**config.mk**
```make
export PLATFORM = asap7
export DESIGN_NAME = memory_initiator
export DESIGN_NICKNAME = d
export VERILOG_FILES = /design/src/rtl/memory_initiator.sv
export SDC_FILE = /design/constraint.sdc
export NUM_CORES = 1
export LEC_CHECK = 0
export BUFFER_PORTS_ARGS = -buffer_cell BUFx2_ASAP7_75t_R
export CORE_UTILIZATION = 47
export CORNER = TC
export DETAILED_ROUTE_END_ITERATION = 10
export PLACE_DENSITY = 0.78
export SLEW_MARGIN = 20
export SYNTH_ARGS = -nofsm -noshare
export SYNTH_HDL_FRONTEND = slang
export SYNTH_SLANG_ARGS = --single-unit
```
**constraint.sdc**
```tcl
# times in ps, capacitances in fF
create_clock -name clock -period 850 [get_ports clock]
set_clock_uncertainty 10 [all_clocks]
set_input_delay 0 -clock clock [delete_from_list [all_inputs] [get_ports clock]]
set_output_delay 0 -clock clock [all_outputs]
set_load 0.5 [all_outputs]
```
**src/rtl/memory_initiator.sv**
```systemverilog
// Single-outstanding bus initiator for the data Memory ren/wen/addr/din/dout port.
// Every access runs SETUP -> STROBE (WAIT_CYCLES) -> HOLD -> RESP so that addr/din never move under a strobe.
module memory_initiator #(
  parameter int WAIT_CYCLES = 1,
  parameter int ADDR_BITS   = 12
) (
  input  logic        clock,
  input  logic        reset,
  input  logic        req_valid,
  output logic        req_ready,
  input  logic        req_write,
  input  logic [31:0] req_addr,
  input  logic [31:0] req_wdata,
  output logic        rsp_valid,
  output logic [31:0] rsp_rdata,
  output logic        rsp_error,
  output logic [31:0] mem_addr,
  output logic        mem_ren,
  output logic        mem_wen,
  output logic [31:0] mem_din,
  input  logic [31:0] mem_dout
);

  if (WAIT_CYCLES < 1 || WAIT_CYCLES > 255) begin : g_bad_wait
    $error("memory_initiator: WAIT_CYCLES=%0d is outside the legal range 1..255", WAIT_CYCLES);
  end

  localparam logic [7:0] COUNT_LOAD = 8'(WAIT_CYCLES - 1);

  typedef enum logic [2:0] {IDLE, SETUP, STROBE, HOLD, RESP} state_t;

  state_t      state;
  logic        write_q;
  logic        error_q;
  logic [7:0]  count;
  logic [31:0] rdata_q;
  logic        addr_in_range;

  assign addr_in_range = ~|(req_addr >> ADDR_BITS);

  // mem_addr/mem_din load only on the accept edge, so they are stable across SETUP/STROBE/HOLD.
  always_ff @(posedge clock or posedge reset) begin
    if (reset) begin
      state    <= IDLE;
      write_q  <= 1'b0;
      error_q  <= 1'b0;
      count    <= 8'd0;
      rdata_q  <= 32'd0;
      mem_addr <= 32'd0;
      mem_din  <= 32'd0;
    end else begin
      case (state)
        IDLE: begin
          if (req_valid) begin
            write_q  <= req_write;
            error_q  <= ~addr_in_range;
            rdata_q  <= 32'd0;
            mem_addr <= req_addr;
            mem_din  <= req_wdata;
            state    <= addr_in_range ? SETUP : RESP;
          end
        end
        SETUP: begin
          count <= COUNT_LOAD;
          state <= STROBE;
        end
        STROBE: begin
          if (count == 8'd0) begin
            if (!write_q) rdata_q <= mem_dout;
            state <= HOLD;
          end else begin
            count <= count - 8'd1;
          end
        end
        HOLD:    state <= RESP;
        RESP:    state <= IDLE;
        default: state <= IDLE;
      endcase
    end
  end

  // Strobes and handshake outputs decode only registered state, so reset drops them at once.
  assign req_ready = (state == IDLE);
  assign mem_ren   = (state == STROBE) && !write_q;
  assign mem_wen   = (state == STROBE) &&  write_q;
  assign rsp_valid = (state == RESP);
  assign rsp_rdata = (state == RESP) ? rdata_q : 32'd0;
  assign rsp_error = (state == RESP) && error_q;

  always_ff @(posedge clock) begin
    if (!reset) begin
      assert (!(mem_ren && mem_wen))
        else $error("memory_initiator: mem_ren and mem_wen asserted together");
    end
  end

endmodule

```
==> flow_summary.ini, run 1 <==
[critical_path]
cp_slowest_cell = DFFASRHQNx1
critPathKind = register to register
critPathTopFamily = buffers and inverters
end_kind = register
required_ps = 890
crit_top_cell = BUFx3
slowest_delay_ps = 94
path_buf_inv = 3
r2r-start = state[1]
path_cells = AND2x2 -> BUFx3 -> NAND2x1 -> BUFx3 -> OA21x2 -> BUFx2
crit_fanout = 67
crit_path_start_kind = register
cp.arrival_ps = 522
rrSetupSlack_ps = 368
reg2reg_to = mem_din[29]
reg2regPathDepth = 6

[grt]
grt_max_degree = 68
grt_pass1_wl_um = 3280
grt.total_usage_pct = 11.3
grt.overflow.total = 0
grt_pass1_vias = 6627

[floorplanning]
die_area_um2 = 223
start_util_pct = 48.2
rows = 47
die_x_um = 14.9
die_h_um = 14.9
io_pins = 201
design.core.area_um2 = 163

[final_layout]
fin_cells = 1298
final_nets = 1301
syn2layout_area_growth_pct = 59.5
layout_commonest_cell = BUFx2
diodes = 0
drive_above_1_share_pct = 56.0
final_cell_mix = BUFx2, DFFASRHQNx1, TIEHIx1, INVx1, AO21x1
fillers = 671

[clock_tree]
cts_setup_buffers = 0
cts_buffer_depth = 2
cts.sinks = 109
clkSlewWorstSetupHoldPaths_ps = 30
hold_buffers = 189
cts_root_buffer = BUFx4
cts_inserted_buffers = 9
ctsResizeCount = 0
cts_tree = built
htreeDepth = 3
clock_latency_ps = 67

[pwr]
p_sw_uw = 277
leakage_nw = 95.8
worst_ir_drop_vdd_v = 0.00251
p_clk_share_pct = 11.6
p_per_area_nw_per_um2 = 6100
pwr-share-seq_pct = 32.8
intPower_uw = 487
p_sw_share_pct = 36.2
design_power_total_uw = 764
combinationalPowerShare_pct = 55.6

[min_path]
hold_start = mem_dout[27]
hold_path_end = rdata_q[27]
hold_path_depth = 5
min-delay-path-class = primary input to register

[sta]
relSlewSlack_pct = 31.6
setup_viol = 0
max_slew.worst_pin.slew_ps = 219
finalCriticalPeriod_ps = 482
final_max_slew_viol_count = 0
timing.setup.tns_ps = 0
rsz0062_at_grt = no
fin_crit_sh_pct = 56.7
fmax_mhz = 2070
finalHoldViolCount = 0

[logic_synthesis]
syn_avg_cell_area_um2 = 0.140
synth_warnings = 1
yosysTopAreaCellShare_pct = 52.6
synth_simple_gate_area_share_pct = 12.3
synth.area.top_cells = DFFASRHQNx1, AO21x1, OA21x2
synth_comb_area_leader = compound AO/OA/AOI/OAI gates
yosys.area.top_type = DFFASRHQNx1
syn_inst = 562
ys_ff_latch = 109
synthesis.area_um2 = 78.6
synth_xor_area_share_pct = 0
synth-seq-area-share_pct = 52.6
synth_adder_area_share_pct = 0
synth_compound_area_share_pct = 24.4
ys_types = 27

[detailed_routing]
wirelength_um = 2490
drc = 0
drt_iter0_markers = 277
drt-pass1-iter-count = 4
routedWlPerCell_um = 1.92
ant_nets = 0
route.vias.total = 8082
viasPerCell = 6.23

[place]
place.gp.congestion = 0.587
dp_hpwl_um = 1290
placed_cells = 926
port_buffers = 200

[run_status]
status = completed

[job]
cap_violations = 0
## tightest hold or removal path: stages
cell     delay (ps)
BUFx2            15
BUFx2            18
AND3x1           14
OA211x2          32
AO21x1           19
## sequential cells by signal, summed over array words and instances (netlist names)
| signal | count |
|---|---|
| mem_addr | 32 |
| write_q | 1 |
| rdata_q | 32 |
| mem_din | 32 |
| count | 8 |
| error_q | 1 |
| state | 3 |
## power groups by stage
stage / sequential [mW] / clock (mW) / combinational (mW)
floorplan: 0.249 / 0 / 0.266
global placement: 0.252 / 0 / 0.324
detailed placement: 0.254 / 0 / 0.327
CTS: 0.249 / 0.0887 / 0.392
global route: 0.253 / 0.0924 / 0.442
finish: 0.251 / 0.0887 / 0.425
## synth_stat cells (all sizes together)
master,instances
BUF,43
OR5,1
OA21,67
AND4,2
DFFASRHQN,109
AOI21,2
OR4,5
OR3,5
OA211,17
AO211,1
INV,108
NAND2,6
AND3,42
AOI211,3
AND2,6
AO21,101
OR2,2
AND5,1
AO221,1
OAI21,3
TIEHI,1
NOR2,36
## metrics by stage
stage / cell area (µm²) / hold WS (ps) / setup WS [ps] / util [%]
final: 125 / 2.53 / 368 / 76.8
after floorplan: 83.3 / 0.673 / 549 / -
after global routing: 125 / -1.42 / 358 / 76.8
after detailed placement: 97.4 / 17.3 / 415 / 59.7
after global placement: 97.4 / 17.2 / 420 / 59.7
after CTS: 113 / -58.0 / 400 / 69.3
## area by class of cell
cell class,count,area [µm²],share of cell area (%)
Sequential cell,109,41.3,33.0
Timing Repair Buffer,563,41.1,32.8
Multi-Input combinational cell,301,28.8,23.0
Tie cell,109,4.77,3.80
Inverter,108,4.75,3.79
Tap cell,94,2.74,2.19
Clock buffer,13,1.74,1.38
Clock inverter,1,0.117,0.0931
## worst max-delay path by stage
stage                         from          end  slack [ps]  cells after the start
after global routing      state[1]  mem_din[29]         358                      6
after global placement    state[1]  mem_addr[2]         420                      5
after detailed placement  state[1]  rdata_q[11]         415                      4
after floorplan              reset     count[0]         549                      1
final                     state[1]  mem_din[29]         368                      6
after CTS                 state[1]  mem_din[28]         400                      6
## routing by layer
layer | up-vias | GRT usage (%) | wire, µm
M1 | 2989 | - | -
M7 | - | 0 | 0
M4 | 138 | 5.84 | 359
M3 | 753 | 21.9 | 1260
M2 | 4202 | 23.8 | 727
M6 | 0 | 0 | 0
M5 | 0 | 4.27 | 146
## cells by family (layout without fill, tap and decap cells)
logic type | count (synthesis) | after routing
AOI/OAI and AO/OA | 195 | 195
buffers and inverters | 151 | 685
DFF | 109 | 109
other | 1 | 109
and+or+nand+nor | 106 | 106
No activity file was read; power rests on OpenSTA's default activity.
==> run 2, diff against run 1 <==
==> constraint.sdc (replaced) <==
# times in ps, capacitances in fF
create_clock -name clock -period 449 [get_ports clock]
set_clock_uncertainty 10 [all_clocks]
set_input_delay 0 -clock clock [delete_from_list [all_inputs] [get_ports clock]]
set_output_delay 0 -clock clock [all_outputs]
set_load 0.5 [all_outputs]
==> run 2 against run 1 <==
Effect of this change:
- critical path depth did not move
- sequential power rose by 90%
- non-clock buffer count rose by 12
- register-to-register slack got worse by 290 ps
==> flow_summary.ini, run 2 (synthesis gave the netlist of run 1 again) <==
[grt]
grt.overflow.total = 0
grt_max_degree = 69
grt.total_usage_pct = 11.3
grt_pass1_wl_um = 3270
grt_pass1_vias = 6750

[pwr]
pwr-share-seq_pct = 32.9
p_clk_share_pct = 11.0
p_per_area_nw_per_um2 = 11500
combinationalPowerShare_pct = 56.2
worst_ir_drop_vdd_v = 0.00361
p_sw_share_pct = 37.0
leakage_nw = 96.9
p_sw_uw = 536
intPower_uw = 914

[place]
dp_hpwl_um = 1290
place.gp.congestion = 0.577
port_buffers = 200

[final_layout]
diodes = 0
reg_top3 = mem_addr: 32 flops, mem_din: 32 flops, rdata_q: 32 flops
layout_commonest_cell = BUFx2
fillers = 652
multi_input_area_um2 = 28.8
final_nets = 1313
final_cell_mix = BUFx2, DFFASRHQNx1, TIEHIx1, INVx1, AO21x1
seqCellArea_um2 = 41.3
syn2layout_area_growth_pct = 60.7
drive_above_1_share_pct = 56.5
fin_util_pct = 77.4

[job]
cap_violations = 0

[critical_path]
critPathKind = register to output port
reg2regPathDepth = 5
crit_path_start_kind = register
required_ps = 439
end_kind = output port
r2r-start = state[0]
startpoint = state[1]
crit_fanout = 34
cp.arrival_ps = 385

[sta]
final_max_slew_viol_count = 0
max_slew.worst_pin.slew_ps = 181
finalCriticalPeriod_ps = 395
fin_crit_sh_pct = 87.9
finalHoldViolCount = 0
timing.setup.tns_ps = 0
setup_viol = 0
rsz0062_at_grt = no
fmax_mhz = 2530
relSlewSlack_pct = 43.5

[clock_tree]
cts_buffer_depth = 2
cts.sinks = 109
cts_setup_buffers = 0
cts_tree = built
clkSlewWorstSetupHoldPaths_ps = 32
cts_inserted_buffers = 9
hold_buffers = 192
cts_root_buffer = BUFx4
ctsResizeCount = 0
clock_latency_ps = 68
htreeDepth = 3

[floorplanning]
die_area_um2 = 223
start_util_pct = 48.2
io_pins = 201
die_x_um = 14.9
die_h_um = 14.9
rows = 47
design.core.area_um2 = 163

[min_path]
hold_path_depth = 6
hold_start = req_wdata[4]
min-delay-path-class = primary input to register

[detailed_routing]
drt-pass1-iter-count = 4
drc = 0
viasPerCell = 6.26
wirelength_um = 2550
ant_nets = 0
routedWlPerCell_um = 1.94
drt_iter0_markers = 264
route.vias.total = 8215

[run_status]
status = completed
==> run 2: cell types whose count changed in the layout (fill, tap and decap cells not counted), sizes merged <==
| cell | delta |
|---|---|
| INV | +3 |
| BUF | +11 |
==> run 2: path summary, 6_finish.rpt <==
path                                 endpoint  slack (ps)
worst min register to register       count[7]          50
worst max register to register    mem_din[23]          77
worst max-delay path            rsp_rdata[20]          54
min in group asynchronous         mem_din[21]          17
max in group asynchronous             write_q         301
worst min-delay path               mem_din[4]           7
==> run 2: cell type report <==
type | instances | share of cell area (%)
timing repair buffer | 575 | 33.4
sequential | 109 | 32.7
multi-input combinational | 301 | 22.8
tie | 109 | 3.78
inverter | 108 | 3.77
tap | 94 | 2.17
clock buffer | 12 | 1.09
clock inverter | 4 | 0.289
==> run 2: critical path, stage by stage, from the launching register on <==
cell         delay, ps
DFFASRHQNx1         96
INVx1               25
BUFx3               39
OR3x1               24
BUFx3               59
NOR2x1              27
BUFx2               25
==> run 2: stage by stage <==
step	hold WS [ps]	area [µm²]	power, mW	cells	worst slack [ps]
finish	7.03	126	1.45	1312	54.4
global route	3.35	126	1.49	1312	35.8
CTS	-57.2	113	1.38	1136	54.5
detailed placement	17.2	97.7	1.10	928	114
global placement	17.2	97.7	1.10	928	116
floorplan	0.673	83.3	0.975	670	148
==> run 2: power by group through the flow <==
stage / Sequential (mW) / Clock, mW / Combinational (mW)
after floorplan: 0.472 / 0 / 0.503
after global placement: 0.478 / 0 / 0.619
after detailed placement: 0.480 / 0 / 0.622
after CTS: 0.471 / 0.158 / 0.750
after global routing: 0.481 / 0.167 / 0.846
final: 0.477 / 0.159 / 0.815
==> run 2: layer usage <==
| layer | vias to the layer above | wire, µm | share of wire (%) | global-route usage [%] |
|---|---|---|---|---|
| M1 | 3015 | - | - | - |
| M2 | 4199 | 694 | 27 | 23.0 |
| M3 | 834 | 1300 | 51 | 22.3 |
| M4 | 167 | 380 | 15 | 5.46 |
| M5 | 0 | 174 | 6.8 | 5.04 |
| M6 | 0 | 0 | 0 | 0 |
| M7 | - | 0 | 0 | 0 |
==> run 3, diff against run 2 <==
--- a/config.mk
+++ b/config.mk
@@ -5,11 +5,12 @@
 export SDC_FILE = /design/constraint.sdc
 export NUM_CORES = 1
 export LEC_CHECK = 0
+export ABC_AREA = 1
 export BUFFER_PORTS_ARGS = -buffer_cell BUFx2_ASAP7_75t_R
 export CORE_UTILIZATION = 47
 export CORNER = TC
 export DETAILED_ROUTE_END_ITERATION = 10
-export PLACE_DENSITY = 0.78
+export PLACE_DENSITY = 0.77
 export SLEW_MARGIN = 20
 export SYNTH_ARGS = -nofsm -noshare
 export SYNTH_HDL_FRONTEND = slang
==> run 3 against run 2 <==
Effect of this change:
- worst hold slack lost 5.6 ps
- sequential share of layout area shrank 2.1 points
- final cell count grew 5.1%
- register-to-register slack lost 19 ps
==> flow_summary.ini, run 3 <==
[logic_synthesis]
synth.area.top_cells = DFFASRHQNx1, AND2x2, AO21x1
synth_comb_area_leader = simple AND/OR/NAND/NOR gates
ys_types = 22
synth_compound_area_share_pct = 13.4
yosysMostFrequentCell = INVx1
syn_inst = 624
synthTopCellsByCount = INVx1, DFFASRHQNx1, AND2x2
synth-seq-area-share_pct = 48.2
synth_flop_cell = DFFASRHQNx1
synth_xor_area_share_pct = 0.374
synth_warnings = 1
yosysTopAreaCellShare_pct = 48.2
synthArstFlopShare_pct = 100
synth_adder_area_share_pct = 0
synthesis.area_um2 = 85.7
synth_simple_gate_area_share_pct = 28.1
syn_avg_cell_area_um2 = 0.137
ys_ff_latch = 109
yosys.area.top_type = DFFASRHQNx1

[clock_tree]
clock_latency_ps = 69
clkSlewWorstSetupHoldPaths_ps = 33
cts_inserted_buffers = 9
cts_buffer_depth = 2
hold_buffers = 204
cts_tree = built
cts_root_buffer = BUFx4
ctsResizeCount = 0
htreeDepth = 3
cts.sinks = 109
cts_setup_buffers = 0

[final_layout]
multi_input_area_um2 = 35.9
drive_above_1_share_pct = 53.3
fillers = 726
fin_cells = 1379
layout_commonest_cell = BUFx2
final_cell_mix = BUFx2, INVx1, DFFASRHQNx1, TIEHIx1, AND2x2
diodes = 0
reg_top3 = mem_addr: 32 flops, mem_din: 32 flops, rdata_q: 32 flops
design_area_um2 = 135
final_nets = 1376
syn2layout_area_growth_pct = 57.4
seqCellArea_um2 = 41.3

[detailed_routing]
drt-pass1-iter-count = 3
viasPerCell = 6.13
ant_nets = 0
wirelength_um = 2550
drc = 0
route.vias.total = 8457
routedWlPerCell_um = 1.85
drt_iter0_markers = 190

[place]
placed_cells = 999
port_buffers = 200
place.gp.congestion = 0.557
place_area_um2 = 106
dp_hpwl_um = 1320

[floorplanning]
die_x_um = 15.5
start_util_pct = 48.2
design.core.area_um2 = 178
io_pins = 201
die_h_um = 15.5
rows = 49
die_area_um2 = 240

[critical_path]
end_kind = register
crit_fanout = 41
critPathKind = register to register
required_ps = 492
r2r-start = state[0]
cp.arrival_ps = 434
path_cells = NAND2x1 -> NOR2x1 -> BUFx3 -> AND2x2 -> INVx2 -> BUFx6f -> AO21x1 -> BUFx2
critPathTopFamily = buffers and inverters
slowest_delay_ps = 76
startpoint = state[0]
crit_path_start_kind = register
cp_slowest_cell = DFFASRHQNx1
path_buf_inv = 4

[sta]
fmax_mhz = 2560
finalCriticalPeriod_ps = 391
relSlewSlack_pct = 26.6
rsz0062_at_grt = no
fin_crit_sh_pct = 87.1
max_slew.worst_pin.slew_ps = 235
final_max_slew_viol_count = 0
setup_viol = 0
timing.setup.tns_ps = 0
finalHoldViolCount = 0

[min_path]
hold_start = req_valid
min-delay-path-class = primary input to register

[grt]
grt_pass1_wl_um = 3570
grt.overflow.total = 0
grt.total_usage_pct = 11.5
grt_pass1_vias = 7234
grt_max_degree = 75

[run_status]
status = completed

[pwr]
p_per_area_nw_per_um2 = 8750
worst_ir_drop_vdd_v = 0.00350
leakage_nw = 107

[job]
cap_violations = 0
[run 3: final timing paths]
| check | to | slack, ps | depth (start not counted) |
|---|---|---|---|
| max | mem_din[25] | 58 | 8 |
| min | error_q | 1 | 6 |
| max reg2reg | mem_din[25] | 58 | 8 |
| min reg2reg | count[7] | 48 | 1 |
| max in group asynchronous | mem_addr[1] | 254 | 10 |
| min in group asynchronous | mem_addr[3] | 10 | 7 |
[run 3: final cells by class]
cell class	instances	share of cell area, %
Clock buffer	10	0.735
Inverter	115	3.77
Tap cell	98	2.12
Sequential cell	109	30.6
Tie cell	109	3.53
Clock inverter	6	0.961
Timing Repair Buffer	575	31.7
Multi-Input combinational cell	357	26.6
[run 3: cell families after synthesis]
kind of cell           Yosys count
buffers and inverters          157
other                            1
XOR/XNOR                         2
AND/OR/NAND/NOR                239
AO/OA/AOI/OAI                  116
flip-flops                     109
[run 3: stage by stage]
stage	setup slack (ps)	utilization (%)	hold slack, ps	total power, mW
final	57.9	75.9	1.40	1.18
after detailed placement	75.9	59.4	26.6	0.854
after floorplan	143	-	8.95	0.719
after global routing	51.3	75.9	1.35	1.22
after CTS	72.8	69.0	-52.1	1.11
after global placement	83.3	59.4	26.2	0.852
[run 3: tightest hold or removal path, stage by stage]
cell	delay (ps)
BUFx2	14
BUFx2	19
BUFx2	18
AND2x2	21
NOR2x1	9
AO21x1	19
[run 3: power breakdown]
group	internal, mW	switching [mW]	total [mW]	leakage (nW)
clock	0.0483	0.108	0.156	1.97
sequential	0.361	0.0334	0.394	17.3
combinational	0.302	0.328	0.630	87.7
[run 3: per-layer routing]
| layer | GRT usage (%) | vias to the layer above | wire [µm] |
|---|---|---|---|
| M7 | 0 | - | 0 |
| M2 | 22.1 | 4454 | 722 |
| M1 | - | 3137 | - |
| M6 | 0 | 0 | 0 |
| M3 | 25.7 | 695 | 1420 |
| M4 | 2.65 | 167 | 256 |
| M5 | 5.50 | 4 | 155 |
